This design was run with modified .lib files in place of the original ASAP7 PDK's. Gate delays, capacitances and power were changed (see the excerpt below), so these are not the results of the original ASAP7. The PDK's .lef, .gds and wire RC files are unchanged.

**config.mk**
```make
export PLATFORM = asap7
export DESIGN_NAME = snax_acc_csr_responder
export DESIGN_NICKNAME = d
export VERILOG_FILES = /design/src/rtl/snax_acc_csr_responder.sv
export SDC_FILE = /design/constraint.sdc
export NUM_CORES = 1
export LEC_CHECK = 0
export BUFFER_PORTS_ARGS = -buffer_cell BUFx2_ASAP7_75t_R
export CAP_MARGIN = 20
export CORE_ASPECT_RATIO = 1.4
export CORE_MARGIN = 1
export CORE_UTILIZATION = 45
export CORNER = WC
export DETAILED_ROUTE_END_ITERATION = 12
export MAX_ROUTING_LAYER = M5
export PLACE_DENSITY = 0.69
export SLEW_MARGIN = 20
export SYNTH_ARGS = -nofsm -noshare
export SYNTH_HDL_FRONTEND = slang
export SYNTH_SLANG_ARGS = --single-unit
export TNS_END_PERCENT = 5
export WC_NLDM_LIB_FILES = /design/modified/asap7sc7p5t_AO_RVT_SS_nldm_211120.lib /design/modified/asap7sc7p5t_INVBUF_RVT_SS_nldm_220122.lib /design/modified/asap7sc7p5t_OA_RVT_SS_nldm_211120.lib /design/modified/asap7sc7p5t_SIMPLE_RVT_SS_nldm_211120.lib /design/modified/asap7sc7p5t_SEQ_RVT_SS_nldm_220123.lib
```
**constraint.sdc**
```tcl
# times in ps, capacitances in fF
create_clock -name clk_i -period 710 [get_ports clk_i]
set_clock_uncertainty 15 [all_clocks]
set_input_delay 142 -clock clk_i [delete_from_list [all_inputs] [get_ports clk_i]]
set_output_delay 142 -clock clk_i [all_outputs]
set_load 3 [all_outputs]
```
**src/rtl/snax_acc_csr_responder.sv**
```systemverilog
// Accelerator-offload responder: decodes offloaded CSR instructions, holds config CSRs and a
// start/status CSR, and returns tagged read responses through a registered FIFO.
module snax_acc_csr_responder #(
  parameter int unsigned DataWidth     = 32,
  parameter int unsigned NumCsr        = 8,
  parameter logic [11:0] CsrAddrOffset = 12'h3C0,
  parameter int unsigned RspFifoDepth  = 2
) (
  input  logic                            clk_i,
  input  logic                            rst_ni,
  input  logic                            acc_qvalid_i,
  output logic                            acc_qready_o,
  input  logic [4:0]                      acc_qid_i,
  input  logic [31:0]                     acc_qdata_op_i,
  input  logic [DataWidth-1:0]            acc_qdata_arga_i,
  output logic                            acc_pvalid_o,
  input  logic                            acc_pready_i,
  output logic [4:0]                      acc_pid_o,
  output logic                            acc_perror_o,
  output logic [DataWidth-1:0]            acc_pdata_o,
  output logic [(NumCsr-1)*DataWidth-1:0] csr_o,
  output logic                            start_o,
  input  logic                            acc_busy_i
);

  localparam int unsigned NumCfg    = NumCsr - 1;
  localparam int unsigned PtrW      = (RspFifoDepth > 1) ? $clog2(RspFifoDepth) : 1;
  localparam int unsigned CntW      = $clog2(RspFifoDepth + 1);
  localparam logic [11:0] StatusIdx = 12'(NumCsr - 1);
  localparam logic [11:0] NumCsrW   = 12'(NumCsr);

  typedef struct packed {
    logic [4:0]           id;
    logic                 error;
    logic [DataWidth-1:0] data;
  } rsp_t;

  // Request decode
  logic [6:0]  opcode;
  logic [2:0]  funct3;
  logic [4:0]  rs1;
  logic [11:0] csr_addr;
  logic [11:0] idx;
  logic        in_range, is_status, is_write, is_read;
  logic        req_fire, push, pop, full, empty;
  logic        unused_rd;

  assign opcode    = acc_qdata_op_i[6:0];
  assign funct3    = acc_qdata_op_i[14:12];
  assign rs1       = acc_qdata_op_i[19:15];
  assign csr_addr  = acc_qdata_op_i[31:20];
  assign unused_rd = ^acc_qdata_op_i[11:7];
  assign idx       = csr_addr - CsrAddrOffset;
  assign in_range  = (csr_addr >= CsrAddrOffset) && (idx < NumCsrW);
  assign is_status = in_range && (idx == StatusIdx);
  assign is_write  = (opcode == 7'h73) && (funct3 == 3'b001);
  assign is_read   = (opcode == 7'h73) && (funct3 == 3'b010) && (rs1 == 5'd0);

  logic start_q, start_d;

  // Full blocks only responding requests; writes never push, so they may pass a full FIFO.
  always_comb begin
    acc_qready_o = 1'b1;
    if (!is_write && full) acc_qready_o = 1'b0;
    if (is_write && (acc_busy_i || start_q)) acc_qready_o = 1'b0;
  end

  assign req_fire = acc_qvalid_i && acc_qready_o;
  assign start_d  = req_fire && is_write && is_status && acc_qdata_arga_i[0];

  // Config CSR bank
  logic [DataWidth-1:0] csr_q [NumCfg];

  always_ff @(posedge clk_i or negedge rst_ni) begin
    if (!rst_ni) begin
      for (int i = 0; i < NumCfg; i++) csr_q[i] <= '0;
      start_q <= 1'b0;
    end else begin
      for (int i = 0; i < NumCfg; i++) begin
        if (req_fire && is_write && in_range && (idx == 12'(i))) csr_q[i] <= acc_qdata_arga_i;
      end
      start_q <= start_d;
    end
  end

  for (genvar g = 0; g < NumCfg; g++) begin : g_csr_out
    assign csr_o[g*DataWidth +: DataWidth] = csr_q[g];
  end

  assign start_o = start_q;

  // Response formation
  rsp_t rsp_d;

  always_comb begin
    rsp_d    = '0;
    rsp_d.id = acc_qid_i;
    if (is_read && in_range) begin
      if (is_status) begin
        rsp_d.data = {{(DataWidth-1){1'b0}}, acc_busy_i | start_q};
      end else begin
        for (int i = 0; i < NumCfg; i++) begin
          if (idx == 12'(i)) rsp_d.data = csr_q[i];
        end
      end
    end else begin
      rsp_d.error = 1'b1;
    end
  end

  // Response FIFO
  rsp_t            mem_q [RspFifoDepth];
  logic [PtrW-1:0] wr_ptr_q, rd_ptr_q;
  logic [CntW-1:0] cnt_q;
  rsp_t            head;

  function automatic logic [PtrW-1:0] ptr_inc(input logic [PtrW-1:0] p);
    return (p == PtrW'(RspFifoDepth - 1)) ? '0 : p + 1'b1;
  endfunction

  assign full  = (cnt_q == CntW'(RspFifoDepth));
  assign empty = (cnt_q == '0);
  assign push  = req_fire && !is_write;
  assign pop   = !empty && acc_pready_i;

  always_ff @(posedge clk_i or negedge rst_ni) begin
    if (!rst_ni) begin
      for (int i = 0; i < RspFifoDepth; i++) mem_q[i] <= '0;
      wr_ptr_q <= '0;
      rd_ptr_q <= '0;
      cnt_q    <= '0;
    end else begin
      if (push) begin
        mem_q[wr_ptr_q] <= rsp_d;
        wr_ptr_q        <= ptr_inc(wr_ptr_q);
      end
      if (pop) rd_ptr_q <= ptr_inc(rd_ptr_q);
      unique case ({push, pop})
        2'b10:   cnt_q <= cnt_q + 1'b1;
        2'b01:   cnt_q <= cnt_q - 1'b1;
        default: cnt_q <= cnt_q;
      endcase
    end
  end

  assign head         = mem_q[rd_ptr_q];
  assign acc_pvalid_o = !empty;
  assign acc_pid_o    = empty ? 5'd0 : head.id;
  assign acc_perror_o = empty ? 1'b0 : head.error;
  assign acc_pdata_o  = empty ? '0 : head.data;

endmodule

```
**asap7_excerpts/config.mk**
```make
# Excerpt of asap7/config.mk
# The design's config.mk overrides what is set with ?=.
export DONT_USE_CELLS          = *x1p*_ASAP7* *xp*_ASAP7*
export DONT_USE_CELLS          += SDF* ICG*
export MIN_ROUTING_LAYER       ?= M2
export MIN_CLK_ROUTING_LAYER   ?= M4
export MAX_ROUTING_LAYER       ?= M7
```
**asap7_excerpts/tech.lef**
```lef
# Excerpt of asap7/lef/asap7_tech_1x_201209.lef
LAYER M2
  TYPE ROUTING ;
  DIRECTION HORIZONTAL ;
  WIDTH 0.018 ;
  PITCH 0.045 0.036 ;
END M2
LAYER M3
  TYPE ROUTING ;
  DIRECTION VERTICAL ;
  PITCH 0.036 ;
  WIDTH 0.018 ;
END M3
LAYER M4
  TYPE ROUTING ;
  DIRECTION HORIZONTAL ;
  PITCH 0.048 ;
  WIDTH 0.024 ;
END M4
LAYER M5
  TYPE ROUTING ;
  DIRECTION VERTICAL ;
  PITCH 0.048 ;
  WIDTH 0.024 ;
END M5
LAYER M6
  TYPE ROUTING ;
  DIRECTION HORIZONTAL ;
  PITCH 0.064 ;
  WIDTH 0.032 ;
END M6
LAYER M7
  TYPE ROUTING ;
  DIRECTION VERTICAL ;
  PITCH 0.064 ;
  WIDTH 0.032 ;
  TYPE ROUTING ;
  DIRECTION VERTICAL ;
END M7
# Excerpt of asap7/lef/asap7sc7p5t_28_R_1x_220121a.lef
SITE asap7sc7p5t
  CLASS CORE ;
  SIZE 0.054 BY 0.270 ;
END asap7sc7p5t
```
**asap7_excerpts/setRC.tcl**
```tcl
# Excerpt of asap7/setRC.tcl
# Resistance in kohm and capacitance in fF, per um of wire. Final timing uses extracted values instead.
set_layer_rc -layer M2 -resistance 4.62311E-02 -capacitance 1.84542E-01
set_layer_rc -layer M3 -resistance 3.63251E-02 -capacitance 1.53955E-01
set_layer_rc -layer M4 -resistance 2.03083E-02 -capacitance 1.89434E-01
set_layer_rc -layer M5 -resistance 1.93005E-02 -capacitance 1.71593E-01
set_layer_rc -layer M6 -resistance 1.18619E-02 -capacitance 1.76146E-01
set_layer_rc -layer M7 -resistance 1.25311E-02 -capacitance 1.47030E-01
set_wire_rc -signal -resistance 3.23151E-02 -capacitance 1.73323E-01
set_wire_rc -clock -resistance 5.13971E-02 -capacitance 1.44549E-01
```
**asap7_excerpts/modified/cells.lib**
```liberty
/* modified .lib: these are not the original PDK's values */
/* Excerpt of the modified library that the flow read. Cells: for some kinds of gate, the type with
   the most instances after synthesis of the first run. Some cells of the worst setup path after
   synthesis of the first run are included. Some of that path's arcs have their delay table, with
   only the index points near the path's slews and loads. Of an arc's conditions, only those that
   set its delay on the path are kept. Further tables are examples, with their first few index
   points only. All files have the units and conditions of the first. Other cells, attributes and
   tables are omitted. */
/* /design/modified/asap7sc7p5t_AO_RVT_SS_nldm_211120.lib (modified) */
library (asap7sc7p5t_AO_RVT_SS_nldm_211120) {
  delay_model : table_lookup;
  capacitive_load_unit (1,ff);
  leakage_power_unit : "1pW";
  time_unit : "1ps";
  voltage_unit : "1V";
  input_threshold_pct_fall : 50;
  input_threshold_pct_rise : 50;
  nom_voltage : 0.63;
  output_threshold_pct_fall : 50;
  output_threshold_pct_rise : 50;
  slew_lower_threshold_pct_fall : 10;
  slew_lower_threshold_pct_rise : 10;
  slew_upper_threshold_pct_fall : 90;
  slew_upper_threshold_pct_rise : 90;
  lu_table_template (delay_template_7x7_x1) {
    variable_1 : input_net_transition;
    variable_2 : total_output_net_capacitance;
  }
  cell (AO21x1_ASAP7_75t_R) {
    area : 0.08748;
    leakage_power () {
      value : 829.696;
    }
    pin (Y) {
      direction : output;
      function : "(A1 * A2) + (B)";
    }
    pin (A1) {
      direction : input;
      capacitance : 0.45791;
      rise_capacitance : 0.45791;
      fall_capacitance : 0.451283;
    }
    pin (A2) {
      direction : input;
      capacitance : 0.470144;
      rise_capacitance : 0.469932;
      fall_capacitance : 0.470144;
    }
    pin (B) {
      direction : input;
      capacitance : 0.470935;
      rise_capacitance : 0.467553;
      fall_capacitance : 0.470935;
    }
  }
  cell (AO21x2_ASAP7_75t_R) {
    area : 0.10206;
    pin (Y) {
      direction : output;
      function : "(A1 * A2) + (B)";
      timing () {
        related_pin : "A2";
        timing_sense : positive_unate;
        timing_type : combinational;
        cell_rise (delay_template_7x7_x1) {
          index_1 ("20, 40, 80");
          index_2 ("1.44, 2.88");
          values ( \
            "23.2013, 27.0939", \
            "27.4936, 31.3689", \
            "34.0768, 38.0818" \
          );
        }
      }
    }
    pin (A1) {
      direction : input;
      capacitance : 0.458308;
      rise_capacitance : 0.458308;
      fall_capacitance : 0.452141;
    }
    pin (A2) {
      direction : input;
      capacitance : 0.471421;
      rise_capacitance : 0.471421;
      fall_capacitance : 0.471328;
    }
    pin (B) {
      direction : input;
      capacitance : 0.471956;
      rise_capacitance : 0.468615;
      fall_capacitance : 0.471956;
    }
  }
}
/* /design/modified/asap7sc7p5t_INVBUF_RVT_SS_nldm_220122.lib (modified) */
library (asap7sc7p5t_INVBUF_RVT_SS_nldm_211120) {
  lu_table_template (delay_template_7x7_x1) {
    variable_1 : input_net_transition;
    variable_2 : total_output_net_capacitance;
  }
  cell (BUFx2_ASAP7_75t_R) {
    area : 0.0729;
    leakage_power () {
      value : 1716.17;
    }
    pin (Y) {
      direction : output;
      function : "A";
    }
    pin (A) {
      direction : input;
      capacitance : 0.460915;
      rise_capacitance : 0.460915;
      fall_capacitance : 0.460801;
    }
  }
  cell (BUFx4f_ASAP7_75t_R) {
    area : 0.11664;
    pin (Y) {
      direction : output;
      function : "A";
      timing () {
        related_pin : "A";
        timing_sense : positive_unate;
        timing_type : combinational;
        cell_rise (delay_template_7x7_x1) {
          index_1 ("40, 80");
          index_2 ("2.88, 5.76, 11.52");
          values ( \
            "43.5965, 50.0434, 61.8177", \
            "55.3288, 61.9874, 73.9392" \
          );
        }
      }
    }
    pin (A) {
      direction : input;
      capacitance : 0.863237;
      rise_capacitance : 0.863237;
      fall_capacitance : 0.862513;
    }
  }
  cell (INVx1_ASAP7_75t_R) {
    area : 0.04374;
    leakage_power () {
      value : 558.655;
    }
    pin (Y) {
      direction : output;
      function : "!A";
      timing () {
        related_pin : "A";
        timing_sense : negative_unate;
        timing_type : combinational;
        cell_rise (delay_template_7x7_x1) {
          index_1 ("5, 10");
          index_2 ("0.72, 1.44, 2.88");
          values ( \
            "11.3271, 16.6706, 27.2217", \
            "13.3443, 18.7246, 29.2879" \
          );
        }
      }
    }
    pin (A) {
      direction : input;
      capacitance : 0.561403;
      rise_capacitance : 0.561403;
      fall_capacitance : 0.560769;
    }
  }
}
/* /design/modified/asap7sc7p5t_OA_RVT_SS_nldm_211120.lib (modified) */
library (asap7sc7p5t_OA_RVT_SS_nldm_211120) {
  lu_table_template (delay_template_7x7_x1) {
    variable_1 : input_net_transition;
    variable_2 : total_output_net_capacitance;
  }
  power_lut_template (power_template_7x7_x1) {
    variable_1 : input_transition_time;
    variable_2 : total_output_net_capacitance;
  }
  cell (OA211x2_ASAP7_75t_R) {
    area : 0.11664;
    pin (Y) {
      direction : output;
      function : "(A1 * B * C) + (A2 * B * C)";
      timing () {
        related_pin : "B";
        timing_sense : positive_unate;
        timing_type : combinational;
        when : "(A1 * !A2 * C)";
        cell_rise (delay_template_7x7_x1) {
          index_1 ("10, 20, 40");
          index_2 ("1.44, 2.88");
          values ( \
            "49.116, 57.0733", \
            "52.3398, 60.2891", \
            "58.6636, 66.5883" \
          );
        }
      }
    }
    pin (A1) {
      direction : input;
      capacitance : 0.475144;
      rise_capacitance : 0.472557;
      fall_capacitance : 0.475144;
    }
    pin (A2) {
      direction : input;
      capacitance : 0.505473;
      rise_capacitance : 0.505473;
      fall_capacitance : 0.505001;
    }
    pin (B) {
      direction : input;
      capacitance : 0.383189;
      rise_capacitance : 0.383189;
      fall_capacitance : 0.377932;
    }
    pin (C) {
      direction : input;
      capacitance : 0.393914;
      rise_capacitance : 0.393914;
      fall_capacitance : 0.386682;
    }
  }
  cell (OA21x2_ASAP7_75t_R) {
    area : 0.10206;
    leakage_power () {
      value : 1971.59;
    }
    pin (Y) {
      direction : output;
      function : "(A1 * B) + (A2 * B)";
      internal_power () {
        related_pin : "B";
        when : "(!A1 * A2)";
        rise_power (power_template_7x7_x1) {
          index_1 ("5, 10, 20");
          index_2 ("1.44, 2.88");
          values ( \
            "0.0798393, 0.0833466", \
            "0.0787222, 0.082106", \
            "0.0768355, 0.0798996" \
          );
        }
      }
    }
    pin (A1) {
      direction : input;
      capacitance : 0.538655;
      rise_capacitance : 0.533748;
      fall_capacitance : 0.538655;
    }
    pin (A2) {
      direction : input;
      capacitance : 0.57007;
      rise_capacitance : 0.57007;
      fall_capacitance : 0.569252;
    }
    pin (B) {
      direction : input;
      capacitance : 0.558188;
      rise_capacitance : 0.558188;
      fall_capacitance : 0.551824;
    }
  }
}
/* /design/modified/asap7sc7p5t_SIMPLE_RVT_SS_nldm_211120.lib (modified) */
library (asap7sc7p5t_SIMPLE_RVT_SS_nldm_211120) {
  lu_table_template (delay_template_7x7_x1) {
    variable_1 : input_net_transition;
    variable_2 : total_output_net_capacitance;
  }
  power_lut_template (power_template_7x7_x1) {
    variable_1 : input_transition_time;
    variable_2 : total_output_net_capacitance;
  }
  cell (AND3x1_ASAP7_75t_R) {
    area : 0.08748;
    leakage_power () {
      value : 1341.94;
    }
    pin (Y) {
      direction : output;
      function : "(A * B * C)";
    }
    pin (A) {
      direction : input;
      capacitance : 0.521235;
      rise_capacitance : 0.519694;
      fall_capacitance : 0.521235;
    }
    pin (B) {
      direction : input;
      capacitance : 0.485576;
      rise_capacitance : 0.485576;
      fall_capacitance : 0.476885;
    }
    pin (C) {
      direction : input;
      capacitance : 0.484826;
      rise_capacitance : 0.484826;
      fall_capacitance : 0.474455;
    }
  }
  cell (AND4x2_ASAP7_75t_R) {
    area : 0.11664;
    pin (Y) {
      direction : output;
      function : "(A * B * C * D)";
      timing () {
        related_pin : "B";
        timing_sense : positive_unate;
        timing_type : combinational;
        cell_rise (delay_template_7x7_x1) {
          index_1 ("10, 20, 40");
          index_2 ("1.44, 2.88, 5.76");
          values ( \
            "59.4216, 68.0192, 81.9878", \
            "62.1426, 70.7202, 84.7026", \
            "67.5194, 76.2712, 90.1768" \
          );
        }
      }
      timing () {
        related_pin : "D";
        timing_sense : positive_unate;
        timing_type : combinational;
        cell_rise (delay_template_7x7_x1) {
          index_1 ("5, 10");
          index_2 ("2.88, 5.76");
          values ( \
            "69.134, 83.0869", \
            "70.5173, 84.5004" \
          );
        }
      }
    }
    pin (A) {
      direction : input;
      capacitance : 0.524322;
      rise_capacitance : 0.523934;
      fall_capacitance : 0.524322;
    }
    pin (B) {
      direction : input;
      capacitance : 0.484638;
      rise_capacitance : 0.484638;
      fall_capacitance : 0.475579;
    }
    pin (C) {
      direction : input;
      capacitance : 0.48119;
      rise_capacitance : 0.48119;
      fall_capacitance : 0.471269;
    }
    pin (D) {
      direction : input;
      capacitance : 0.49798;
      rise_capacitance : 0.49798;
      fall_capacitance : 0.486931;
    }
  }
  cell (NAND2x1_ASAP7_75t_R) {
    area : 0.08748;
    leakage_power () {
      value : 683.333;
    }
    pin (Y) {
      direction : output;
      function : "(!A) + (!B)";
      timing () {
        related_pin : "A";
        timing_sense : negative_unate;
        timing_type : combinational;
        cell_rise (delay_template_7x7_x1) {
          index_1 ("5, 10, 20");
          index_2 ("0.72, 1.44, 2.88");
          values ( \
            "10.2654, 13.5204, 19.8933", \
            "11.393, 14.676, 21.0753", \
            "13.8191, 17.0821, 23.4817" \
          );
        }
      }
      internal_power () {
        related_pin : "B";
        rise_power (power_template_7x7_x1) {
          index_1 ("5, 10, 20");
          index_2 ("0.72, 1.44, 2.88");
          values ( \
            "0.134706, 0.138919, 0.141984", \
            "0.129173, 0.134449, 0.138103", \
            "0.124877, 0.127723, 0.13305" \
          );
        }
      }
    }
    pin (A) {
      direction : input;
      capacitance : 0.850907;
      rise_capacitance : 0.850907;
      fall_capacitance : 0.821026;
    }
    pin (B) {
      direction : input;
      capacitance : 0.850488;
      rise_capacitance : 0.850404;
      fall_capacitance : 0.850488;
    }
  }
  cell (NOR2x1_ASAP7_75t_R) {
    area : 0.08748;
    leakage_power () {
      value : 730.366;
    }
    pin (Y) {
      direction : output;
      function : "(!A * !B)";
      timing () {
        related_pin : "A";
        timing_sense : negative_unate;
        timing_type : combinational;
        cell_rise (delay_template_7x7_x1) {
          index_1 ("5, 10, 20");
          index_2 ("0.72, 1.44, 2.88");
          values ( \
            "16.8731, 22.4997, 33.6301", \
            "18.8479, 24.5163, 35.6925", \
            "22.2667, 27.9774, 39.2215" \
          );
        }
      }
    }
    pin (A) {
      direction : input;
      capacitance : 0.987215;
      rise_capacitance : 0.958747;
      fall_capacitance : 0.987215;
    }
    pin (B) {
      direction : input;
      capacitance : 1.00344;
      rise_capacitance : 1.00344;
      fall_capacitance : 1.00163;
    }
  }
  cell (OR4x1_ASAP7_75t_R) {
    area : 0.10206;
    leakage_power () {
      value : 847.019;
    }
    pin (Y) {
      direction : output;
      function : "(A) + (B) + (C) + (D)";
      timing () {
        related_pin : "A";
        timing_sense : positive_unate;
        timing_type : combinational;
        cell_rise (delay_template_7x7_x1) {
          index_1 ("5, 10");
          index_2 ("0.72, 1.44");
          values ( \
            "14.3066, 17.9281", \
            "15.6973, 19.3195" \
          );
        }
      }
    }
    pin (A) {
      direction : input;
      capacitance : 0.664786;
      rise_capacitance : 0.664786;
      fall_capacitance : 0.661404;
    }
    pin (B) {
      direction : input;
      capacitance : 0.611856;
      rise_capacitance : 0.604177;
      fall_capacitance : 0.611856;
    }
    pin (C) {
      direction : input;
      capacitance : 0.607024;
      rise_capacitance : 0.597536;
      fall_capacitance : 0.607024;
    }
    pin (D) {
      direction : input;
      capacitance : 0.629935;
      rise_capacitance : 0.618349;
      fall_capacitance : 0.629935;
    }
  }
  cell (TIEHIx1_ASAP7_75t_R) {
    area : 0.04374;
    leakage_power () {
      value : 0.970527;
    }
    pin (H) {
      direction : output;
      function : "1";
    }
  }
  cell (XNOR2x2_ASAP7_75t_R) {
    area : 0.16038;
    leakage_power () {
      value : 1508.78;
    }
    pin (Y) {
      direction : output;
      function : "(A * B) + (!A * !B)";
      timing () {
        related_pin : "A";
        timing_sense : positive_unate;
        timing_type : combinational;
        when : "B";
        cell_rise (delay_template_7x7_x1) {
          index_1 ("5, 10");
          index_2 ("1.44, 2.88");
          values ( \
            "22.2359, 26.3395", \
            "23.1587, 27.2638" \
          );
        }
      }
    }
    pin (A) {
      direction : input;
      capacitance : 0.730775;
      rise_capacitance : 0.730115;
      fall_capacitance : 0.730775;
    }
    pin (B) {
      direction : input;
      capacitance : 0.695621;
      rise_capacitance : 0.695621;
      fall_capacitance : 0.626655;
    }
  }
}
/* /design/modified/asap7sc7p5t_SEQ_RVT_SS_nldm_220123.lib (modified) */
library (asap7sc7p5t_SEQ_RVT_SS_nldm_220123) {
  lu_table_template (delay_template_7x7) {
    variable_1 : input_net_transition;
    variable_2 : total_output_net_capacitance;
  }
  power_lut_template (passive_power_template_7x1) {
    variable_1 : input_transition_time;
  }
  cell (DFFASRHQNx1_ASAP7_75t_R) {
    area : 0.37908;
    leakage_power () {
      value : 2242.46;
    }
    pin (QN) {
      direction : output;
      function : "IQN";
      timing () {
        related_pin : "CLK";
        timing_sense : non_unate;
        timing_type : rising_edge;
        cell_rise (delay_template_7x7) {
          index_1 ("5, 10, 20");
          index_2 ("0.72, 1.44, 2.88");
          values ( \
            "62.5912, 69.3398, 80.5303", \
            "64.1201, 70.8808, 82.0681", \
            "67.2063, 73.9735, 85.1621" \
          );
        }
      }
    }
    pin (CLK) {
      direction : input;
      capacitance : 0.507759;
      rise_capacitance : 0.507759;
      fall_capacitance : 0.507073;
      internal_power () {
        when : "(!D * !RESETN * !SETN * !QN)";
        rise_power (passive_power_template_7x1) {
          index_1 ("5, 10");
          values ( \
            "0.125238, 0.124311" \
          );
        }
      }
    }
    pin (D) {
      direction : input;
      capacitance : 0.617539;
      rise_capacitance : 0.617539;
      fall_capacitance : 0.610381;
    }
    pin (RESETN) {
      direction : input;
      capacitance : 0.823709;
      rise_capacitance : 0.823709;
      fall_capacitance : 0.820247;
    }
    pin (SETN) {
      direction : input;
      capacitance : 1.2009;
      rise_capacitance : 1.2009;
      fall_capacitance : 1.2003;
    }
    ff (IQN,IQNN) {
      clear : "!SETN";
      clocked_on : "CLK";
      next_state : "!D";
      preset : "!RESETN";
    }
  }
}
```
The following results are with the modified .lib, not the original.
Yosys cells after proc, flatten, opt, wreduce, memory -nomap -nowiden
Cells that the tools add are included.

storage, ports and cells
  flip-flop bits (word level) = 305
  input bits = 74
  output and inout bits = 265

operators by class
  add/subtract/negate cells = 5
  $lt $le $gt $ge = 5
  equal/unequal tests = 13
  mux-type cells = 24
  bitwise logic cells = 3
  reduce and logical (&&, ||, !) cells = 30

operators by type and width
  kind                    number
  $mux 32                 10
  $mux 38                 4
  $bwmux 76               1
  $eq 12x3->1 const B     4
  $demux 38 s1            1
  $eq 12x2->1 const B     2
  $logic_and 1x1->1       23
  $eq 12x1->1 const B     1
  $ge 12x10->1 const B    1
  $logic_not 12->1        1
  $lt 12x4->1 const B     1
  $sub 12x10->12 const B  1
  $eq 7x7->1 const B      1
  $mux 1                  6
  $logic_not 5->1         1
  $mux 5                  1
  $eq 2x2->1 const B      2
  $ge 2x2->1 const B      2
  $not 1->2               2
  $pmux 2 s2              1
  $eq 3x1->1 const B      1
  $eq 3x2->1 const B      1
  $add 1x1->1 const B     2
  $add 2x1->2 const B     1
  8 further kinds         9

Depth between registers and ports, before layout
Gate-level depths: netlist of the first run.

  depth after elaboration = 12
  depth in mapped cells = 10

Least setup slack after synthesis of the first run
OpenSTA, ideal clock, no wires.

  path kind = input port to flip-flop
  from = in acc_qdata_op_i[27]
  to = reg mem_q[47] (netlist bit)
  data arrival time = 529.7 ps
  required time = 667.7 ps
  setup slack = 137.9 ps
  cell stages on the path = 8
  path through = AND4x2 -> AND3x4 -> BUFx12f -> AND2x4 -> AND4x2 -> BUFx4f -> OA211x2 -> AO21x2

on the way
  cells in the longest elaborated chain, start to end = 12

ends and longest elaborated chain
  item                            line  RTL
  start: declaration              14    input logic [31:0] acc_qdata_op_i,
  $sub 12x10->12                  53    assign idx = csr_addr - CsrAddrOffset;
  $logic_not 12->1                103   if (idx == 12'(i)) rsp_d.data = csr_q[i];
  $mux 32 (7 in series)           103
  $mux 32                         99    if (is_status) begin
  $mux 32 (*)                     98    if (is_read && in_range) begin
  $bwmux 76 (*)                   134   mem_q[wr_ptr_q] <= rsp_d;
  end signal: indexed assignment  134
  end: declaration                112   rsp_t mem_q [RspFifoDepth];

Every way passes the cells marked *; elsewhere a longest branch is shown, timed or not.
A chain may end at the register's enable or synchronous reset.

Worst setup path in the final report of the first run
  from = reg cnt_q[0]
  to = out acc_pdata_o[16]

on the way
  cells in the longest elaborated chain, start to end = 2

ends and longest elaborated chain
  item                      line  RTL
  start: declaration        114   logic [CntW-1:0] cnt_q;
  start signal: assignment  139   2'b10: cnt_q <= cnt_q + 1'b1;
  start signal: assignment  140   2'b01: cnt_q <= cnt_q - 1'b1;
  start signal: assignment  141   default: cnt_q <= cnt_q;
  $logic_not 2->1           122   assign empty = (cnt_q == '0);
  $mux 32                   150   assign acc_pdata_o = empty ? '0 : head.data;
  end: declaration          20    output logic [DataWidth-1:0] acc_pdata_o,

No other way between the ends.

The excerpt's cells in the synthesized netlist of the first run
cells by type
  cell              number  area of all instances (µm²)
  DFFASRHQNx1       305     115.619
  INVx1             287     12.553
  NAND2x1           223     19.508
  OA21x2            218     22.249
  AO21x1            153     13.384
  OA211x2           99      11.547
  BUFx2             96      6.998
  NOR2x1            90      7.873
  AND3x1            31      2.712
  OR4x1             27      2.756
  BUFx4f            8       0.933
  AO21x2            8       0.816
  XNOR2x2           3       0.481
  AND4x2            2       0.233
  TIEHIx1           1       0.044
  other types (26)  272     31.230
  total             1823    248.939

Slew, load and delay along the worst setup path after synthesis of the first run
OpenSTA, ideal clock, no wires.

launch
  path kind = input port to flip-flop
  input arrival = 142.0 ps

arc by arc
  cell     arc    transitions  input slew (ps)  load (fF)  cell delay (ps)  arrival at the output (ps)
  AND4x2   D->Y   rise->rise   0.0              3.42       70.4             212.4
  AND3x4   A->Y   rise->rise   47.0             2.51       55.6             267.9
  BUFx12f  A->Y   rise->rise   25.7             5.14       34.3             302.2
  AND2x4   B->Y   rise->rise   16.6             2.18       33.9             336.1
  AND4x2   B->Y   rise->rise   18.3             3.46       73.1             409.2
  BUFx4f   A->Y   rise->rise   47.5             3.64       47.5             456.7
  OA211x2  B->Y   rise->rise   24.8             0.93       51.0             507.7
  AO21x2   A2->Y  rise->rise   24.7             0.62       22.0             529.7

end of the path
  data arrival time = 529.7 ps
  required time = 667.7 ps
  setup slack = 137.9 ps

The following results are with the modified .lib, not the original.
==> reports/results.md, run 1 <==
| Item | Value | Unit |
| --- | --- | --- |
| Run status | completed | - |
| Prevailing post-synth register cell | DFFASRHQNx1_ASAP7_75t_R | - |
| Switching component of the power | 350 | uW |
| Effective utilization at floorplan | 0.456 | - |
| Area of the die | 653 | um^2 |
| Global route total overflow | 0 | - |
| Hpwl dp | 5.40 | mm |
| Clock tree from TritonCTS | done | - |
| Placeable core area | 546 | um^2 |
| Achievable Freq | 1480 | MHz |
| Count of state elements after synthesis | 305 | - |
| Area of combinational cells with multiple inputs | 107 | um^2 |
| Worst setup margin | 36.2 | ps |
| Gr usage total | 0.166 | - |
| Min cycle time layout | 674 | ps |
| Total setup violations reported at the end of the flow | 0 | - |
| Setup repair after global routing missed its margin | no | - |
| Aggregate routed wire length | 7.11 | mm |
| Post-DRT Antenna Nets | 0 | - |
| WP data arrival | 517 | ps |
| Vias in the first global route | 17.4k | - |
| Most frequent cells after synthesis | 305 x DFFASRHQNx1_ASAP7_75t_R, 287 x INVx1_ASAP7_75t_R, 223 x NAND2x1_ASAP7_75t_R | - |
| Cell with the most instances after synthesis | DFFASRHQNx1_ASAP7_75t_R | - |
| Maximum number of pins on one net before global-route repair | 73 | - |
| Post-route DRC | 0 | - |
| Worst Path Buf+Inv | 3 | - |
| Synth top area cells | DFFASRHQNx1_ASAP7_75t_R 46%, OA21x2_ASAP7_75t_R 8.9%, NAND2x1_ASAP7_75t_R 7.8% | - |
| Ys Warns | 1 | - |
| Clock insertion delay at the later pin of the skew report | 158 | ps |
| MaxCap Viol Count | 0 | - |
| Setup TNS after final layout | 0 | ps |
| Wire length of the first global-routing pass | 10.4 | mm |
| Biggest cell delay along the critical path | 98 | ps |
| Hold Violations, Final | 0 | - |
| Hold Crit Class | in -> reg | - |
| CP cell instances | NAND2x2, BUFx6f, BUFx6f, OA211x2, BUFx2 | - |
| Number of port buffers | 333 | - |
| Cell Int Power | 455 | uW |
| Final critical-path share of the clock period | 0.949 | - |
| Number of library cell types mapped by synthesis | 41 | - |
| Share of async-settable or async-resettable flops after synthesis | 1.00 | - |
| Maximum clock insertion buffer count | 3 | - |
| Fraction of power consumed by sequential logic | 0.278 | - |
| Total number of placement rows | 102 | - |
| Number of cells produced by synthesis | 1,823 | - |
| Post-route non-filler standard cell count | 2,612 | - |
| Worst Setup Start Kind | flop | - |
| Number of H-tree branching levels | 1 | - |
| Cell at the root of the clock tree | BUFx8_ASAP7_75t_R | - |
| First-pass DRT Iterations | 5 | - |
| Fill cell count | 2,954 | - |
| Sequential fraction of the synthesis area | 0.464 | - |
| Net switching fraction of the power | 0.434 | - |
| Boundary pin count | 339 | - |
| Normalized max-slew margin | 0.263 | - |
| Clock-pin slew on the worst setup and hold paths | 32 | ps |
| Area of all sequential standard cells | 116 | um^2 |
| Total clock buffers created by CTS | 19 | - |
| Crit-path slowest cell | DFFASRHQNx1_ASAP7_75t_R | - |
| Synthesis-to-layout area growth | 18.6 | % |
| Clock net sink count | 305 | - |
| Detail-routed net length per standard cell | 2.72 | um |
| Setup CP Type | reg -> out | - |
| Share of power burned in the clock network | 0.364 | - |
| Post-layout nets | 2,471 | - |
| Post-detailed-route via-to-cell ratio | 7.58 | - |
| Total vias in the final route | 19.8k | - |
| Initial DRC Count | 639 | - |
| DIE WIDTH | 21.9 | um |
| Final weighted congestion of routability-driven global placement | 0.689 | - |
| Fraction of power consumed by combinational cells | 0.359 | - |
| Critical Path RT | 553 | ps |
| Final Total Pwr | 808 | uW |
| Synthesized area | 249 | um^2 |
| Worst IR drop on VDD | 1.97 | mV |
| Fraction of post-synthesis cell area in the top cell type by area | 0.464 | - |
| Library cell occupying the most area in the post-synthesis netlist | DFFASRHQNx1_ASAP7_75t_R | - |
| Leakage Power | 2530 | nW |
| Average cell area after synthesis | 0.137 | um^2 |
| Pins over their slew limit | 0 | - |
| Floorplan die height | 29.8 | um |
| Fraction of final layout cells sized beyond drive strength 1 | 0.351 | - |
| Crit path top cell by count | BUFx6f_ASAP7_75t_R | - |
| Power density relative to cell area | 2740 | mW/mm^2 |
| Diodes inserted | 0 | - |
| Category of the worst setup path capture point | output pin | - |
| Measured slew at the worst slew-check pin | 236 | ps |
| Placed insts | 2,569 | - |
| Highest fanout seen on the critical path | 16 | - |
| Cell family with most CP delay | buffers and inverters | - |
| Worst slack at placement | 33.7 | ps |
state kept, by name, summed over array words and instances (netlist names):
register and cells:
rd_ptr_q 1, start_o 1, csr_o 224, cnt_q 2, wr_ptr_q 1, mem_q 76
worst paths after layout:
path,start,to,slack [ps],depth (start not counted)
hold / removal,acc_qdata_arga_i[7],csr_o[7],19,2
hold reg to reg,csr_o[9],csr_o[9],60,1
setup / recovery,cnt_q[0],acc_pdata_o[16],36,5
max in group asynchronous,rst_ni,csr_o[108],402,5
setup reg to reg,cnt_q[0],mem_q[71],112,7
min in group asynchronous,rst_ni,mem_q[14],23,2
worst register-to-register path: cells and delay by family, from the launching register on:
family          cells  stage delay [ps]
compound gates      3              157
flops               1              102
simple gates        2              172
buf+inv             2              142
power by group through the flow:
| stage | logic, mW | clock network [mW] | registers [mW] |
|---|---|---|---|
| global route | 0.307 | 0.307 | 0.225 |
| detailed placement | 0.285 | 0 | 0.231 |
| floorplan | 0.206 | 0 | 0.226 |
| global placement | 0.278 | 0 | 0.230 |
| CTS | 0.286 | 0.295 | 0.226 |
| finish | 0.290 | 0.294 | 0.224 |
cell families (layout without fill, tap and decap cells):
group | Yosys count | count (layout) | synth area share
xor gates and xnor gates | 3 | 3 | 0.00193
other | 1 | 305 | 0.000176
DFF | 305 | 305 | 0.464
and+or+nand+nor | 490 | 490 | 0.181
buffers and inverters | 449 | 730 | 0.108
AOI/OAI and AO/OA | 575 | 575 | 0.244
area by class of cell:
type / instances / area share
clock buffers: 27 / 0.0260
clock inverters: 5 / 0.00138
inverters: 290 / 0.0431
multi-input cells: 1068 / 0.361
flip-flops and latches: 305 / 0.392
well taps: 204 / 0.0202
tie cells: 305 / 0.0452
repair buffers: 408 / 0.112
per-stage QoR:
| stage | util | instance area, um^2 | hold WS, ps |
|---|---|---|---|
| floorplan | - | 262 | 56.7 |
| global placement | 0.522 | 285 | 59.4 |
| detailed placement | 0.523 | 285 | 60.2 |
| CTS | 0.539 | 294 | 12.8 |
| global route | 0.541 | 295 | 11.3 |
| finish | 0.541 | 295 | 19.4 |
layout by cell type (no fill, tap or decap), types with 3 or more instances in the layout:
cell / n
OA222x2_ASAP7_75t_R: 3
AND2x2_ASAP7_75t_R: 24
AO33x2_ASAP7_75t_R: 11
AO21x1_ASAP7_75t_R: 153
OR2x2_ASAP7_75t_R: 16
BUFx3_ASAP7_75t_R: 40
OA211x2_ASAP7_75t_R: 99
AO221x1_ASAP7_75t_R: 5
BUFx2_ASAP7_75t_R: 338
INVx1_ASAP7_75t_R: 287
AND3x1_ASAP7_75t_R: 31
INVx2_ASAP7_75t_R: 3
INVx3_ASAP7_75t_R: 4
OA33x2_ASAP7_75t_R: 4
AO222x2_ASAP7_75t_R: 5
BUFx24_ASAP7_75t_R: 3
BUFx8_ASAP7_75t_R: 4
NAND2x1_ASAP7_75t_R: 222
BUFx16f_ASAP7_75t_R: 18
AND4x1_ASAP7_75t_R: 20
AO21x2_ASAP7_75t_R: 8
BUFx6f_ASAP7_75t_R: 29
AO32x1_ASAP7_75t_R: 33
XNOR2x2_ASAP7_75t_R: 3
NOR2x1_ASAP7_75t_R: 90
NOR2x2_ASAP7_75t_R: 3
OR3x1_ASAP7_75t_R: 20
AND5x1_ASAP7_75t_R: 17
OR5x1_ASAP7_75t_R: 11
AOI211x1_ASAP7_75t_R: 5
DFFASRHQNx1_ASAP7_75t_R: 305
OR4x1_ASAP7_75t_R: 27
OA21x2_ASAP7_75t_R: 218
TIEHIx1_ASAP7_75t_R: 305
OAI21x1_ASAP7_75t_R: 28
layer usage:
| metal | up-vias | global-route usage | wire length (um) |
|---|---|---|---|
| M7 | - | - | 0 |
| M1 | 6936 | - | - |
| M3 | 1613 | 0.259 | 3450 |
| M5 | 0 | 0.0293 | 253 |
| M6 | 0 | - | 0 |
| M4 | 213 | 0.0310 | 861 |
| M2 | 11000 | 0.304 | 2540 |
what timing repair did:
action,CTS,global route
setup buffers,0,1
gates resized for setup,0,4
hold buffers,6,0
setup endpoints to repair,0,32
hold endpoints to repair,19,0
No activity file was read; power rests on OpenSTA's default activity.
==> inputs of run 2 (changes only) <==
--- a/config.mk
+++ b/config.mk
@@ -13,7 +13,7 @@
 export CORNER = WC
 export DETAILED_ROUTE_END_ITERATION = 12
 export MAX_ROUTING_LAYER = M5
-export PLACE_DENSITY = 0.69
+export PLACE_DENSITY_LB_ADDON = 0.05
 export SLEW_MARGIN = 20
 export SYNTH_ARGS = -nofsm -noshare
 export SYNTH_HDL_FRONTEND = slang
The following results are with the modified .lib, not the original.
==> reports/results.md, run 2 (synthesis results as in run 1) <==
| Item | Value | Unit | Delta |
| --- | --- | --- | --- |
| Run status | completed | - | unchanged |
| Fraction of final layout cells sized beyond drive strength 1 | 0.351 | - | about the same |
| Final weighted congestion of routability-driven global placement | 0.662 | - | was 0.689 |
| Vias in the first global route | 17.2k | - | was 17.4k |
| Min cycle time layout | 672 | ps | was 674 ps |
| Initial DRC Count | 578 | - | was 639 |
| Hold Crit Depth | 2 | - | unchanged |
| Commonest non-fill, non-tap cell in the layout | BUFx2_ASAP7_75t_R | - | unchanged |
| Worst reg2reg startpoint | cnt_q[0] | - | unchanged |
| M4 Routed Length | 762 | um | was 861 um |
| Logic depth of the worst register-to-register path | 8 | - | was 7 |
| M3 routed WL | 3.35 | mm | was 3.45 mm |
| Gr usage total | 0.166 | - | about the same |
| Category of the worst setup path capture point | output pin | - | unchanged |
| Number of port buffers | 333 | - | unchanged |
| Boundary pin count | 339 | - | unchanged |
| Total setup violations reported at the end of the flow | 0 | - | unchanged |
| Critical Path RT | 553 | ps | about the same |
| Clock-pin slew on the worst setup and hold paths | 31 | ps | was 32 ps |
| Maximum number of pins on one net before global-route repair | 78 | - | was 73 |
| Power density relative to cell area | 2750 | mW/mm^2 | was 2740 mW/mm^2 |
| Placeable core area | 546 | um^2 | unchanged |
| Detail-routed net length per standard cell | 2.73 | um | was 2.72 um |
| Measured slew at the worst slew-check pin | 223 | ps | was 236 ps |
| Post-detailed-route via-to-cell ratio | 7.50 | - | was 7.58 |
| Post-layout nets | 2,467 | - | was 2,471 |
| Number of H-tree branching levels | 1 | - | unchanged |
| Total number of placement rows | 102 | - | unchanged |
| Pins over their slew limit | 0 | - | unchanged |
| Hpwl dp | 5.38 | mm | was 5.40 mm |
| Post-DRT Antenna Nets | 0 | - | unchanged |
| Maximum clock insertion buffer count | 3 | - | unchanged |
| MaxCap Viol Count | 0 | - | unchanged |
| Worst IR drop on VDD | 3.60 | mV | was 1.97 mV |
| Diodes inserted | 0 | - | unchanged |
| Hold Path End | csr_o[8] | - | was csr_o[7] |
| Setup TNS after final layout | 0 | ps | unchanged |
| Wire length of the first global-routing pass | 10.4 | mm | about the same |
| Clock tree from TritonCTS | done | - | unchanged |
| Leakage Power | 2530 | nW | about the same |
| Area of the die | 653 | um^2 | unchanged |
| Total vias in the final route | 19.6k | - | was 19.8k |
| Setup CP Type | reg -> out | - | unchanged |
| Destination of the worst register-to-register timing path | mem_q[10] | - | was mem_q[71] |
| Clock net sink count | 305 | - | unchanged |
| Synthesis-to-layout area growth | 18.6 | % | about the same |
| Area of all sequential standard cells | 116 | um^2 | unchanged |
| First-pass DRT Iterations | 4 | - | was 5 |
| Worst Setup Start Kind | flop | - | unchanged |
| Highest metal layer with signal wires | M5 | - | unchanged |
| Global route total overflow | 0 | - | unchanged |
| Final critical-path share of the clock period | 0.947 | - | was 0.949 |
| Aggregate routed wire length | 7.14 | mm | was 7.11 mm |
| DIE WIDTH | 21.9 | um | unchanged |
| Commonest cells after routing, fill and taps aside | 338 x BUFx2_ASAP7_75t_R, 305 x DFFASRHQNx1_ASAP7_75t_R, 305 x TIEHIx1_ASAP7_75t_R, 287 x INVx1_ASAP7_75t_R, 222 x NAND2x1_ASAP7_75t_R | - | unchanged |
| Hold Violations, Final | 0 | - | unchanged |
| Setup repair after global routing missed its margin | no | - | unchanged |
| Effective utilization at floorplan | 0.456 | - | unchanged |
| Detailed-routing wirelength on M2 | 2.82 | mm | was 2.54 mm |
| Flop2flop setup slack | 132 | ps | was 112 ps |
| Hold Crit Class | in -> reg | - | unchanged |
| Hold_sp | acc_qdata_arga_i[8] | - | was acc_qdata_arga_i[7] |
| Flip-flop count of the largest register, all copies and words added | 224 | - | unchanged |
| Achievable Freq | 1490 | MHz | was 1480 MHz |
| Clock insertion delay at the later pin of the skew report | 162 | ps | was 158 ps |
| Fill cell count | 3,135 | - | was 2,954 |
| Area of combinational cells with multiple inputs | 107 | um^2 | unchanged |
| Normalized max-slew margin | 0.302 | - | was 0.263 |
| Cell at the root of the clock tree | BUFx8_ASAP7_75t_R | - | unchanged |
| Floorplan die height | 29.8 | um | unchanged |
| Total clock buffers created by CTS | 20 | - | was 19 |
| WP data arrival | 515 | ps | was 517 ps |
| Highest fanout seen on the critical path | 77 | - | was 16 |
| Final worst hold slack | 13.9 | ps | was 19.4 ps |
| Setup Fix Bufs, Post-CTS | 0 | - | unchanged |
| Post-route DRC | 0 | - | unchanged |
run 2: changes by cell type in the layout (fill, tap and decap cells not counted):
| cell | previous run | this run |
|---|---|---|
| CKINVDCx5p33_ASAP7_75t_R | 0 | 1 |
| BUFx10_ASAP7_75t_R | 1 | 0 |
| BUFx24_ASAP7_75t_R | 3 | 2 |
| BUFx5_ASAP7_75t_R | 1 | 2 |
| BUFx3_ASAP7_75t_R | 40 | 37 |
| INVx5_ASAP7_75t_R | 0 | 1 |
| INVx3_ASAP7_75t_R | 4 | 3 |
| CKINVDCx6p67_ASAP7_75t_R | 0 | 1 |
| BUFx6f_ASAP7_75t_R | 29 | 31 |
| BUFx4f_ASAP7_75t_R | 1 | 0 |
run 2: cell type report:
class                   count  share of cell area
flip-flops and latches    305               0.392
multi-input cells        1068               0.361
repair buffers            403               0.108
tie cells                 305              0.0452
inverters                 290              0.0431
clock buffers              29              0.0271
well taps                 204              0.0201
clock inverters             7             0.00375
run 2: how the worst max path moves through the flow:
stage / startpoint / to / slack, ps / cells after the start
5_1_grt: rd_ptr_q / acc_pdata_o[20] / 13 / 3
6_report: rd_ptr_q / acc_pdata_o[20] / 38 / 3
3_5_place_dp: acc_qdata_op_i[27] / mem_q[57] / 28 / 7
2_1_floorplan: acc_qdata_op_i[27] / mem_q[47] / 138 / 8
4_1_cts: cnt_q[0] / acc_pdata_o[16] / 21 / 4
3_3_place_gp: acc_qdata_op_i[27] / mem_q[57] / 30 / 7
run 2: power breakdown:
group | switching, mW | leakage (nW) | internal (mW)
logic | 0.178 | 1910 | 0.102
clock network | 0.160 | 166 | 0.147
registers | 0.0149 | 460 | 0.208
total | 0.353 | 2530 | 0.457
run 2: metal layers:
metal  up-vias  global-route usage
M2       11000               0.323
M4         188              0.0296
M1        6931                   -
M5           0              0.0249
M7           -                   -
M3        1416               0.248
M6           0                   -
run 2: critical path, cell delays in order (launching register included):
cell and delay (ps):
DFFASRHQNx1_ASAP7_75t_R 74, BUFx6f_ASAP7_75t_R 106, OA211x2_ASAP7_75t_R 104, BUFx2_ASAP7_75t_R 55
run 2: timing repair:
action	4_1_cts	5_1_grt
setup endpoints to repair	0	10
hold buffers	5	1
hold endpoints to repair	5	5
gates resized for setup	0	1
run 2: stage by stage:
step / power, mW / worst slack [ps] / std cells / util / cell area [um^2]
2_1_floorplan: 0.432 / 138 / 2127 / - / 262
3_3_place_gp: 0.509 / 30.4 / 2569 / 0.523 / 286
3_5_place_dp: 0.511 / 27.7 / 2569 / 0.523 / 286
4_1_cts: 0.817 / 21.4 / 2610 / 0.541 / 295
5_1_grt: 0.846 / 12.8 / 2611 / 0.541 / 295
6_report: 0.813 / 37.6 / 2611 / 0.541 / 295
